File: src/rtl/alu1_operand_pipe_pkg.sv
// Shared definitions for the ALU operand-1 selector: select encodings and widths.
package alu1_operand_pipe_pkg;

    localparam int unsigned ALU1_REG_LEN = 32;
    localparam int unsigned ALU1_SEL_W   = 3;

    localparam logic [ALU1_SEL_W-1:0] ALU1_RS   = 3'd0;
    localparam logic [ALU1_SEL_W-1:0] ALU1_PC   = 3'd1;
    localparam logic [ALU1_SEL_W-1:0] ALU1_IMM  = 3'd2;
    localparam logic [ALU1_SEL_W-1:0] ALU1_FWD  = 3'd3;
    localparam logic [ALU1_SEL_W-1:0] ALU1_ZERO = 3'd4;

    // True for the five defined source encodings; 5..7 are illegal.
    function automatic logic alu1_sel_legal(input logic [ALU1_SEL_W-1:0] sel);
        return (sel <= ALU1_ZERO);
    endfunction

endpackage

File: src/rtl/alu1_operand_pipe_pc_delay.sv
// PC history delay line: PC_DELAY stages of {data, vld}, oldest at index 0.
module pc_delay_line
    import alu1_operand_pipe_pkg::*;
#(
    parameter int unsigned REG_LEN  = ALU1_REG_LEN,
    parameter int unsigned PC_DELAY = 2
) (
    input  logic               clk,
    input  logic               rst,
    input  logic               en,
    input  logic               clr,
    input  logic [REG_LEN-1:0] d,
    input  logic               d_vld,
    output logic [REG_LEN-1:0] q,
    output logic               q_vld
);

    logic [REG_LEN-1:0]  r_data [PC_DELAY];
    logic [PC_DELAY-1:0] r_vld;

    // Shift history toward index 0 on each advance; reset and clear wipe it.
    always_ff @(posedge clk) begin
        if (rst || clr) begin
            for (int unsigned i = 0; i < PC_DELAY; i++) begin
                r_data[i] <= '0;
            end
            r_vld <= '0;
        end else if (en) begin
            r_data[PC_DELAY-1] <= d;
            r_vld[PC_DELAY-1]  <= d_vld;
            for (int unsigned i = 0; i + 1 < PC_DELAY; i++) begin
                r_data[i] <= r_data[i+1];
                r_vld[i]  <= r_vld[i+1];
            end
        end
    end

    assign q     = r_data[0];
    assign q_vld = r_vld[0];

endmodule

File: src/rtl/alu1_operand_pipe.sv
// ALU operand-1 selector: PC history alignment, 5-way source mux, registered output.
module alu1_operand_pipe
    import alu1_operand_pipe_pkg::*;
#(
    parameter int unsigned REG_LEN  = ALU1_REG_LEN,
    parameter int unsigned PC_DELAY = 2,
    parameter int unsigned SEL_W    = ALU1_SEL_W
) (
    input  logic               clk,
    input  logic               rst,
    input  logic               stall,
    input  logic               flush,
    input  logic [REG_LEN-1:0] pc,
    input  logic               pc_valid,
    input  logic [REG_LEN-1:0] rs1_d,
    input  logic [REG_LEN-1:0] imm,
    input  logic [REG_LEN-1:0] fwd_d,
    input  logic [SEL_W-1:0]   alu1_sel,
    output logic [REG_LEN-1:0] alu_in1,
    output logic               alu_in1_vld,
    output logic               pc_hist_rdy,
    output logic               sel_err
);

    logic [REG_LEN-1:0] w_hist_q;
    logic               w_hist_vld;
    logic [REG_LEN-1:0] w_nxt_data;
    logic               w_nxt_vld;
    logic               w_nxt_err;

    logic [REG_LEN-1:0] r_alu_in1;
    logic               r_alu_in1_vld;
    logic               r_sel_err;

    pc_delay_line #(
        .REG_LEN  (REG_LEN),
        .PC_DELAY (PC_DELAY)
    ) u_pc_delay_line (
        .clk   (clk),
        .rst   (rst),
        .en    (!stall),
        .clr   (flush),
        .d     (pc),
        .d_vld (pc_valid),
        .q     (w_hist_q),
        .q_vld (w_hist_vld)
    );

    // Source select; PC reads the oldest history stage before this edge's shift.
    always_comb begin
        w_nxt_data = '0;
        w_nxt_vld  = 1'b0;
        w_nxt_err  = 1'b0;
        case (alu1_sel)
            SEL_W'(ALU1_RS):   begin w_nxt_data = rs1_d; w_nxt_vld = 1'b1; end
            SEL_W'(ALU1_PC):   begin
                w_nxt_data = w_hist_vld ? w_hist_q : '0;
                w_nxt_vld  = w_hist_vld;
            end
            SEL_W'(ALU1_IMM):  begin w_nxt_data = imm;   w_nxt_vld = 1'b1; end
            SEL_W'(ALU1_FWD):  begin w_nxt_data = fwd_d; w_nxt_vld = 1'b1; end
            SEL_W'(ALU1_ZERO): begin w_nxt_data = '0;    w_nxt_vld = 1'b1; end
            default:           w_nxt_err = 1'b1;
        endcase
    end

    // Output register: flush clears it even while stalled; stall alone holds it.
    always_ff @(posedge clk) begin
        if (rst || flush) begin
            r_alu_in1     <= '0;
            r_alu_in1_vld <= 1'b0;
            r_sel_err     <= 1'b0;
        end else if (!stall) begin
            r_alu_in1     <= w_nxt_data;
            r_alu_in1_vld <= w_nxt_vld;
            r_sel_err     <= w_nxt_err;
        end
    end

    assign alu_in1     = r_alu_in1;
    assign alu_in1_vld = r_alu_in1_vld;
    assign sel_err     = r_sel_err;
    assign pc_hist_rdy = w_hist_vld;

endmodule

File: config.mk
export PLATFORM = asap7
export DESIGN_NAME = alu1_operand_pipe
export DESIGN_NICKNAME = d
export VERILOG_FILES = /design/src/rtl/alu1_operand_pipe_pkg.sv /design/src/rtl/alu1_operand_pipe_pc_delay.sv /design/src/rtl/alu1_operand_pipe.sv
export SDC_FILE = /design/constraint.sdc
export NUM_CORES = 1
export LEC_CHECK = 0
export BUFFER_PORTS_ARGS = -buffer_cell BUFx2_ASAP7_75t_R
export CAP_MARGIN = 5
export CORE_MARGIN = 1.5
export CORE_UTILIZATION = 52
export CORNER = TC
export DETAILED_ROUTE_END_ITERATION = 6
export PLACE_DENSITY_LB_ADDON = 0.3
export SLEW_MARGIN = 0
export SYNTH_ARGS = -nofsm -noshare
export SYNTH_HDL_FRONTEND = slang
export SYNTH_SLANG_ARGS = --single-unit
File: constraint.sdc
# times in ps, capacitances in fF
create_clock -name clk -period 260 [get_ports clk]
set_clock_uncertainty 10 [all_clocks]
set_input_delay 65 -clock clk [delete_from_list [all_inputs] [get_ports clk]]
set_output_delay 65 -clock clk [all_outputs]
set_load 2 [all_outputs]
Word level (Yosys, flattened, before mapping):

Memories as Yosys holds them, arrays and structs flattened.
Cells that the tools add are included.

* $add $sub $neg: 0
* $mul: 0
* shifts and indexed selects: 0
* reductions and logical operators: 4
* bitwise gates (word level): 2
* mux-type cells: 11
* equality and inequality tests: 4
* order comparisons: 0
* div/mod/pow operators: 0

Operator list (count)
* $pmux 32 s4: 1
* $mux 32: 3
* $eq 3x2->1 const B: 2
* $mux 1: 6
* $reduce_or 5->1: 1
* $reduce_or 4->1: 1
* $eq 3x1->1 const B: 1
* $eq 3x3->1 const B: 1
* $logic_not 3->1: 1
* $or 1x1->1: 2
* $pmux 1 s2: 1
* $logic_or 1x1->1: 1

* bits in latches: 0
* input bits: 136
* register bits after elaboration: 36
* memories kept: 1
* logic and storage cells: 26
* bits in writable memories: 64
* bits in read-only memories: 0

Memory list
* u_pc_delay_line.r_data: depth 2, bits a word 32, rd ports 2, clocked after memory_dff 0, write ports 2, line alu1_operand_pipe_pc_delay.sv:18 `logic [REG_LEN-1:0] r_data [PC_DELAY];`

Longest topological paths before layout:

Gate-level depths: netlist of run 1.

* depth after elaboration: 4
* gate-level depth with buffers: 6

By module:

Synthesis of run 1 repeated with hierarchy kept, for this count alone.

* cells, all modules: 612
* area, all modules: 75.043 µm²

By module, submodules not included
* pc_delay_line: seq. area each 19.246 µm², times used 1, area each 41.466 µm², cells an instance 319
* alu1_operand_pipe: seq. area each 9.914 µm², times used 1, area each 33.578 µm², cells an instance 293

Worst setup path before layout of run 1:

No wires, ideal clock.

* path kind: input -> register
* start point: in flush
* end point: reg r_alu_in1[10], in the netlist alu_in1[10]
* stages on the path: 5
* path buffers: 1
* required time: 229.7 ps
* slack: 26.5 ps
* setup time: 20.3 ps
* arrival: 203.2 ps
* path through: INVx2 > AND3x4 > AND5x2 > BUFx6f > AO221x2

* longest elaborated chain between the ends: 1

RTL lines
* start, declared: line alu1_operand_pipe.sv:12 `input logic flush,`
* $logic_or 1x1->1: line alu1_operand_pipe.sv:69 `if (rst || flush) begin`
* end signal, assigned: line alu1_operand_pipe.sv:74 `r_alu_in1 <= w_nxt_data;`
* end, declared: line alu1_operand_pipe.sv:31 `logic [REG_LEN-1:0] r_alu_in1;`

No other way between the ends.
A chain may end at the register's enable or synchronous reset.

Worst setup path in the final report of run 1:

* start point: reg u_pc_delay_line.r_vld[0]
* end point: out pc_hist_rdy

RTL lines
* start, declared: line alu1_operand_pipe_pc_delay.sv:19 `logic [PC_DELAY-1:0] r_vld;`
* start signal, assigned by index: line alu1_operand_pipe_pc_delay.sv:30 `r_vld[PC_DELAY-1] <= d_vld;`
* start signal, assigned by index: line alu1_operand_pipe_pc_delay.sv:33 `r_vld[i] <= r_vld[i+1];`
* end, declared: line alu1_operand_pipe.sv:21 `output logic pc_hist_rdy,`

No word-level cell between the ends.

==> flow_summary.json, run 1 <==
{
  "nFillCells": 622,
  "drc": 0,
  "diodes": 0,
  "worstPathRequired_ps": 185,
  "drtIter0Drc": 174,
  "crit_path_end": "pc_hist_rdy",
  "rrSetupSlack_ps": 61,
  "vias_per_cell": 6.79,
  "numCtsBuffers": 9,
  "die_h_um": 14.1,
  "multi_input_area_um2": 27.6,
  "whs_ps": 4.16,
  "worst_slew_pin_slew_ps": 67.1,
  "io_pins": 171,
  "ys_warn_count": 1,
  "grt_usage": 0.0925,
  "rsz0062_at_grt": "false",
  "timing.final.crit_period_ps": 244,
  "grt_pass1_vias": 4825,
  "antenna_left": 0,
  "syn_nets": 614,
  "cts.sinks": 100,
  "start_util": 0.538,
  "grtUsagem3": 0.166,
  "layout_common_cells": "181 x BUFx2, 103 x INVx1, 100 x DFFHQNx1",
  "cts_tree": "done",
  "grt_util_m4": 0.0373,
  "clk_path_buf_depth": 2,
  "vias": 4990,
  "cts_max_level": 3,
  "r2r-end": "alu_in1[1]",
  "wl_mm": 1.56,
  "grt_pass1_wl_mm": 2.36,
  "layout_commonest_cell": "BUFx2",
  "p_leak_nw": 71.4,
  "hp-class": "primary input to flip-flop",
  "fin_crit_sh": 0.940,
  "dp.final_hpwl_mm": 1.20,
  "wl_per_cell_um": 2.12,
  "gp_congestion": 0.535,
  "cp-startpoint": "u_pc_delay_line.r_vld[0]",
  "die_w_um": 14.1,
  "area.growth.synth_to_final_pct": 26.3,
  "clock_latency_ps": 67,
  "crit_arrival_ps": 169,
  "overflow": 0,
  "core_area_um2": 120,
  "hold_viol": 0,
  "cp-start-kind": "flip-flop",
  "cts.clk_slew.worst_paths_ps": 30,
  "die_area_um2": 199,
  "max_freq_mhz": 4090,
  "rows": 40,
  "grt_max_degree": 60,
  "tns_ps": 0,
  "post_synth_num_cell_types": 17,
  "seq_area_um2": 29.2,
  "critPathMaxFanout": 3,
  "use_m2": 0.204,
  "critPathKind": "flip-flop to output port",
  "cts_root_buf": "BUFx4",
  "r2r_cells": 4,
  "power.density_mw_per_mm2": 10900,
  "dr.pass1.iters": 4,
  "drive_above_1_share": 0.481,
  "synth_seq_area_share": 0.453,
  "synth_seq_cells": 100,
  "syn_inst": 478,
  "status": "finished, final reports clean",
  "final-setup-viol-count": 0,
  "numPortBuffers": 170,
  "crit_path_end_kind": "output port",
  "grt_busiest_layer": "M2",
  "maxCapViolCount": 0,
  "worstReg2RegStart": "u_pc_delay_line.r_vld[0]",
  "netlist_area_um2": 64.3,
  "slew_violations": 0,
  "syn_area_per_cell_um2": 0.135,
  "nNetsFinal": 786,
  "slew_headroom": 0.790,
  "ir_drop_v": 0.00695
}
synthesized netlist by cell type:
master,count,area (µm²)
AO32x1,1,0.117
AND3x1,1,0.0875
AO21x1,33,2.89
BUFx6f,3,0.437
OR2x2,1,0.0875
AO221x2,30,4.81
AO221x1,2,0.292
DFFHQNx1,100,29.2
BUFx2,32,2.33
INVx2,3,0.175
BUFx3,1,0.0875
NAND2x1,1,0.0875
AND5x2,1,0.292
AND3x4,1,0.204
AND2x2,66,5.77
AO22x1,99,13.0
INVx1,103,4.51
layer usage:
layer / vias up / wire [µm]
M6: 0 / 0
M3: 323 / 671
M7: - / 0
M2: 2585 / 581
M1: 1974 / -
M5: 0 / 129
M4: 108 / 173
critical path: stages (launching register included):
cell	delay, ps
DFFHQNx1	57
INVx1	20
BUFx2	26
metrics by stage:
step	instance area, µm²	std cells	setup slack, ps	util	total power, mW
6_report	81.2	735	15.7	0.680	0.885
5_1_grt	81.2	735	4.62	0.680	0.907
4_1_cts	80.5	725	12.3	0.673	0.885
3_5_place_dp	78.3	709	0.0980	0.655	0.593
3_3_place_gp	78.3	709	2.02	0.655	0.591
2_1_floorplan	64.3	478	26.5	-	0.547
flip-flops by register name, summed over array words and instances, names as in the netlist:
signal                  flops
u_pc_delay_line.r_vld       2
u_pc_delay_line.r_data     64
sel_err                     1
alu_in1_vld                 1
alu_in1                    32
worst min path at each step:
stage | startpoint | slack, ps | cells past startpoint | end
4_1_cts | pc[20] | 2 | 2 | u_pc_delay_line.r_data[0][52]
6_report | pc[18] | 4 | 2 | u_pc_delay_line.r_data[0][50]
3_3_place_gp | u_pc_delay_line.r_data[0][32] | 52 | 2 | u_pc_delay_line.r_data[0][0]
3_5_place_dp | u_pc_delay_line.r_data[0][32] | 53 | 2 | u_pc_delay_line.r_data[0][0]
2_1_floorplan | u_pc_delay_line.r_data[0][32] | 52 | 2 | u_pc_delay_line.r_data[0][0]
5_1_grt | pc[26] | 0.2 | 2 | u_pc_delay_line.r_data[0][58]
cell families (layout without fill, tap and decap cells):
kind of cell | after synthesis | in the layout | share of synthesized area
and+or+nand+nor | 71 | 71 | 0.102
AOI/OAI and AO/OA | 165 | 165 | 0.328
DFF | 100 | 100 | 0.453
buffers and inverters | 142 | 319 | 0.117
repair_timing:
item | 4_1_cts | 5_1_grt
resized for setup | 0 | 0
hold buffers | 0 | 10
setup endpoints to repair | 0 | 0
setup buffers | 0 | 0
endpoints found under the hold margin | 0 | 10
report_power, final:
part / internal, mW / switching, mW
Combinational: 0.0649 / 0.0451
Sequential: 0.463 / 0.00249
Clock: 0.155 / 0.154
Total: 0.684 / 0.201
layout make-up:
class,count,share of cell area
Clock buffer,13,0.0244
Clock inverter,3,0.00323
Inverter,106,0.0576
Multi-Input combinational cell,236,0.340
Sequential cell,100,0.359
Tap cell,80,0.0287
Timing Repair Buffer,197,0.187
(Power assumes the default switching activity.)
==> run 2, diff against run 1 <==
--- a/config.mk
+++ b/config.mk
@@ -11,7 +11,7 @@
 export CORE_UTILIZATION = 52
 export CORNER = TC
 export DETAILED_ROUTE_END_ITERATION = 6
-export PLACE_DENSITY_LB_ADDON = 0.3
+export PLACE_DENSITY = 0.85
 export SLEW_MARGIN = 0
 export SYNTH_ARGS = -nofsm -noshare
 export SYNTH_HDL_FRONTEND = slang
==> run 2 against run 1 <==
Against the previous run: cell count increased by 0.27%; sequential share of layout area shrank 0.12 points; final area grew 0.32%; core utilization rose by 0.22 points; non-clock buffer count up 2; worst hold slack got worse by 0.52 ps; setup slack got worse by 1.6 ps; clock power shrank 5%; highest routed layer unchanged.
==> flow_summary.json, run 2 (same netlist as run 1, synthesis figures left out) <==
{
  "cp_top_family": "flip-flops",
  "critPathKind": "flip-flop to output port",
  "wl_per_cell_um": 2.11,
  "io_pins": 171,
  "grt_usage": 0.0923,
  "vias": 5017,
  "final-setup-viol-count": 0,
  "layout_commonest_cell": "BUFx2",
  "clock_latency_ps": 66,
  "slew_headroom": 0.703,
  "clk_path_buf_depth": 2,
  "setup_ws_ps": 14.1,
  "drive_above_1_share": 0.482,
  "nNetsFinal": 788,
  "whs_ps": 3.65,
  "die_w_um": 14.1,
  "cp_num_cells": 2,
  "critPathSlowestCell": "DFFHQNx1",
  "cts_tree": "done",
  "cts_max_level": 3,
  "cts.sinks": 100,
  "rows": 40,
  "drtIter0Drc": 166,
  "vias_per_cell": 6.81,
  "numPortBuffers": 170,
  "hold_viol": 0,
  "critPathBufInv": 2,
  "core_area_um2": 120,
  "numCtsBuffers": 9,
  "rsz0062_at_grt": "false",
  "slowest_delay_ps": 57,
  "power.density_mw_per_mm2": 10700,
  "crit_arrival_ps": 171,
  "grt_max_degree": 63,
  "p_leak_nw": 71.5,
  "slew_violations": 0,
  "regMostFlops": "u_pc_delay_line.r_data",
  "overflow": 0,
  "gp_congestion": 0.550,
  "ir_drop_v": 0.00616,
  "hp-class": "primary input to flip-flop",
  "dpl_cell_area_um2": 78.3,
  "critPathMaxFanout": 3,
  "cts_resized": 0,
  "drc": 0,
  "final_area_um2": 81.5,
  "max_freq_mhz": 4070,
  "largest_register_ffs": 64,
  "worstPathRequired_ps": 185,
  "grt_pass1_wl_mm": 2.35,
  "start_util": 0.538,
  "cts.clk_slew.worst_paths_ps": 31,
  "crit_path_cell_trace": "INVx1 > BUFx2",
  "pre_cts_ws_ps": 1.94,
  "status": "finished, final reports clean",
  "cp-start-kind": "flip-flop",
  "dr.pass1.iters": 3,
  "rrSetupSlack_ps": 59,
  "crit_path_end_kind": "output port",
  "fin_crit_sh": 0.946,
  "tns_ps": 0,
  "die_h_um": 14.1,
  "maxCapViolCount": 0,
  "cts_root_buf": "BUFx4",
  "diodes": 0,
  "whs_path_depth": 2,
  "antenna_left": 0,
  "layout_common_cells": "182 x BUFx2, 103 x INVx1, 100 x DFFHQNx1",
  "worst_slew_pin_slew_ps": 95.1,
  "timing.final.crit_period_ps": 246,
  "area.growth.synth_to_final_pct": 26.7,
  "r2r_cells": 4,
  "grt_pass1_vias": 4830,
  "wl_mm": 1.55,
  "dp.final_hpwl_mm": 1.20,
  "die_area_um2": 199
}
run 2: final timing paths:
check / startpoint / to
worst min-delay path: pc[7] / u_pc_delay_line.r_data[0][39]
worst max register to register: u_pc_delay_line.r_vld[0] / alu_in1[2]
worst max-delay path: u_pc_delay_line.r_vld[0] / pc_hist_rdy
worst min register to register: u_pc_delay_line.r_data[0][38] / u_pc_delay_line.r_data[0][6]
run 2: report_power, final:
group          switching (mW)  internal (mW)
logic                  0.0458         0.0656
registers             0.00248          0.463
clock network           0.159          0.134
run 2: area by class of cell:
cell class                 count  area [µm²]
fill                         598        38.1
sequential                   100        29.2
multi-input combinational    236        27.6
timing repair buffer         199        15.4
inverter                     106        4.68
tap                           80        2.33
clock buffer                  12        1.68
clock inverter                 4       0.627
run 2: timing repair:
action,in CTS,in global routing
setup buffers,0,0
hold endpoints to repair,0,12
setup endpoints to repair,0,0
hold buffers,0,12
run 2: routing by layer:
| layer | GRT usage | share of wire | routed length, µm | vias to the layer above |
|---|---|---|---|---|
| M2 | 0.203 | 0.37 | 572 | 2563 |
| M3 | 0.168 | 0.44 | 679 | 357 |
| M6 | 0 | 0 | 0 | 0 |
| M1 | - | - | - | 1978 |
| M4 | 0.0345 | 0.11 | 165 | 119 |
| M7 | 0 | 0 | 0 | - |
| M5 | 0.0510 | 0.087 | 135 | 0 |
run 2: stage by stage:
stage	total power, mW	util	std cells
2_1_floorplan	0.547	-	478
3_3_place_gp	0.592	0.655	709
3_5_place_dp	0.594	0.655	709
4_1_cts	0.869	0.674	725
5_1_grt	0.891	0.682	737
6_report	0.871	0.682	737
==> run 3, diff against run 2 <==
--- a/config.mk
+++ b/config.mk
@@ -5,10 +5,11 @@
 export SDC_FILE = /design/constraint.sdc
 export NUM_CORES = 1
 export LEC_CHECK = 0
+export ABC_AREA = 1
 export BUFFER_PORTS_ARGS = -buffer_cell BUFx2_ASAP7_75t_R
 export CAP_MARGIN = 5
 export CORE_MARGIN = 1.5
-export CORE_UTILIZATION = 52
+export CORE_UTILIZATION = 54
 export CORNER = TC
 export DETAILED_ROUTE_END_ITERATION = 6
 export PLACE_DENSITY = 0.85
==> run 3 against run 2 <==
Against the previous run: total power up 1.2%; maximum frequency grew 1.9%; setup slack better by 4.6 ps; cell count is 18% higher; register-to-register slack got worse by 23 ps; core utilization down 1.8 points; first-iteration DRC count decreased by 15%; wire length grew 17%; die area increased by 17%; critical endpoint unchanged; largest power group unchanged; highest routed layer unchanged.
==> flow_summary.json, run 3 <==
{
  "status": "finished, final reports clean",
  "final-setup-viol-count": 0,
  "drc": 0,
  "grt_usage": 0.0949,
  "yosysMostFrequentCell": "DFFHQNx1",
  "regMostFlops": "u_pc_delay_line.r_data",
  "worst_slew_pin_slew_ps": 91.5,
  "syn_nets": 743,
  "synth_area_leaders": "DFFHQNx1 36%, NAND3x1 19%, OAI21x1 9.2%",
  "slew_headroom": 0.714,
  "cts_max_level": 3,
  "tns_ps": 0,
  "crit_path_end_kind": "output port",
  "overflow": 0,
  "power_frac_comb": 0.172,
  "hp-class": "primary input to flip-flop",
  "hp-start": "pc[12]",
  "fin_total_pwr_uw": 881,
  "crit_path_cell_trace": "INVx3 > BUFx2",
  "p_clk_frac": 0.296,
  "largest_register_ffs": 64,
  "power.density_mw_per_mm2": 8910,
  "stdcell_count": 870,
  "io_pins": 171,
  "cts.sinks": 100,
  "p_int_uw": 632,
  "antenna_left": 0,
  "crit_arrival_ps": 166,
  "nNetsFinal": 911,
  "critPathSlowestCell": "DFFHQNx1",
  "slowest_delay_ps": 64,
  "wl_mm": 1.82,
  "seq_power_share": 0.532,
  "whs_ps": 1.74,
  "critPathKind": "flip-flop to output port",
  "multi_input_area_um2": 44.2,
  "cp-start-kind": "flip-flop",
  "grt_pass1_vias": 5854,
  "drtIter0Drc": 141,
  "numPortBuffers": 170,
  "p_leak_nw": 83.5,
  "area.growth.synth_to_final_pct": 21.6,
  "diodes": 0,
  "numCtsBuffers": 9,
  "critPathBufInv": 2,
  "synth_top_area_frac": 0.359,
  "vias_per_cell": 6.77,
  "critPathMaxFanout": 2,
  "wl_m4_um": 179,
  "r2r_cells": 7,
  "drive_above_1_share": 0.313,
  "ys_warn_count": 1,
  "core_area_um2": 149,
  "yosys.area.top_type": "DFFHQNx1",
  "rows": 45,
  "dp.final_hpwl_mm": 1.46,
  "routed.top_layer": "M5",
  "whs_path_depth": 2,
  "hold_viol": 0,
  "wl_per_cell_um": 2.09,
  "slew_violations": 0,
  "netlist_area_um2": 81.3,
  "layout_commonest_cell": "BUFx2",
  "wl_m2_um": 640,
  "cts_root_buf": "BUFx4",
  "nFillCells": 737,
  "syn_area_per_cell_um2": 0.134,
  "gp_congestion": 0.615,
  "cts_tree": "done",
  "grt_pass1_wl_mm": 2.81,
  "clock_latency_ps": 68,
  "seq_area_um2": 29.2,
  "grt_max_degree": 65,
  "dr_wl_m3_um": 841,
  "synth_seq_cells": 100,
  "switchingPower_uw": 249,
  "maxCapViolCount": 0,
  "vias": 5887,
  "max_freq_mhz": 4140,
  "die_w_um": 15.3,
  "synth_seq_area_share": 0.359,
  "timing.final.crit_period_ps": 241,
  "start_util": 0.546,
  "syn_inst": 607,
  "die_area_um2": 233,
  "layout_common_cells": "180 x BUFx2, 100 x DFFHQNx1, 96 x NAND3x1",
  "cts.clk_slew.worst_paths_ps": 32,
  "clk_path_buf_depth": 2,
  "worstPathRequired_ps": 185,
  "cp_top_family": "flip-flops",
  "die_h_um": 15.3,
  "dr.pass1.iters": 3,
  "p_sw_frac": 0.282,
  "ir_drop_v": 0.00353,
  "hold_path_end": "u_pc_delay_line.r_data[0][44]",
  "ys_top_cells_by_count": "100 x DFFHQNx1, 96 x NAND3x1, 90 x INVx1, 82 x NAND2x1, 64 x OAI21x1",
  "ys.flop_type": "DFFHQNx1",
  "rsz0062_at_grt": "false",
  "fin_crit_sh": 0.928,
  "post_synth_num_cell_types": 17,
  "rrSetupSlack_ps": 36,
  "ys_async_sr_fraction": 0,
  "dp_cells": 843,
  "worstReg2RegStart": "u_pc_delay_line.r_vld[0]",
  "r2r-end": "alu_in1[3]"
}
[run 3: cell types whose count changed after synthesis, sizes merged, moves of 14 or more]
cell / delta
AO22: -48
AND2: -66
NAND2: +82
OAI21: +64
NAND3: +96
OAI22: +17
AO21: -32
OR2: +14
NOR2: +35
AO221: -32
[run 3: cells by family after synthesis]
family	after synthesis	share of synthesized area
compound gates	133	0.206
buf+inv	142	0.0981
flops	100	0.359
simple gates	232	0.338
[run 3: cell type report]
cell class	count	share of cell area
flip-flops and latches	100	0.295
inverters	93	0.0419
well taps	90	0.0265
clock inverters	3	0.00531
clock buffers	13	0.0145
multi-input cells	365	0.447
repair buffers	206	0.170
[run 3: worst max-delay path by stage]
stage,slack [ps],to,cells past startpoint,from
after floorplan,12,alu_in1[19],7,alu1_sel[2]
after global placement,7,alu_in1[0],8,alu1_sel[0]
after detailed placement,2,alu_in1[16],8,alu1_sel[0]
after CTS,17,pc_hist_rdy,2,u_pc_delay_line.r_vld[0]
after global routing,12,pc_hist_rdy,2,u_pc_delay_line.r_vld[0]
final,19,pc_hist_rdy,2,u_pc_delay_line.r_vld[0]
[run 3: timing repair]
action / in CTS / in global routing
endpoints found under the hold margin: 0 / 10
setup buffers: 1 / 0
hold buffers: 0 / 10
endpoints found under the setup margin: 1 / 0
gates resized for setup: 1 / 0
[run 3: power by group through the flow]
stage                     combinational [mW]  sequential (mW)  clock (mW)
after floorplan                       0.0918            0.488           0
after global placement                 0.147            0.488           0
after detailed placement               0.149            0.488           0
after CTS                              0.150            0.468       0.263
after global routing                   0.158            0.469       0.275
final                                  0.152            0.468       0.261
[run 3: per-stage QoR]
| stage | util | instance area [µm²] | setup WS [ps] |
|---|---|---|---|
| CTS | 0.659 | 98.2 | 17.2 |
| finish | 0.664 | 98.9 | 18.7 |
| global route | 0.664 | 98.9 | 11.8 |
| floorplan | - | 81.3 | 11.8 |
| detailed placement | 0.645 | 96.1 | 2.15 |
| global placement | 0.645 | 96.1 | 6.63 |
[run 3: per-layer routing]
metal | global-route usage | vias to the layer above
M3 | 0.181 | 349
M6 | 0 | 0
M5 | 0.0536 | 0
M1 | - | 2318
M7 | 0 | -
M4 | 0.0325 | 117
M2 | 0.199 | 3103
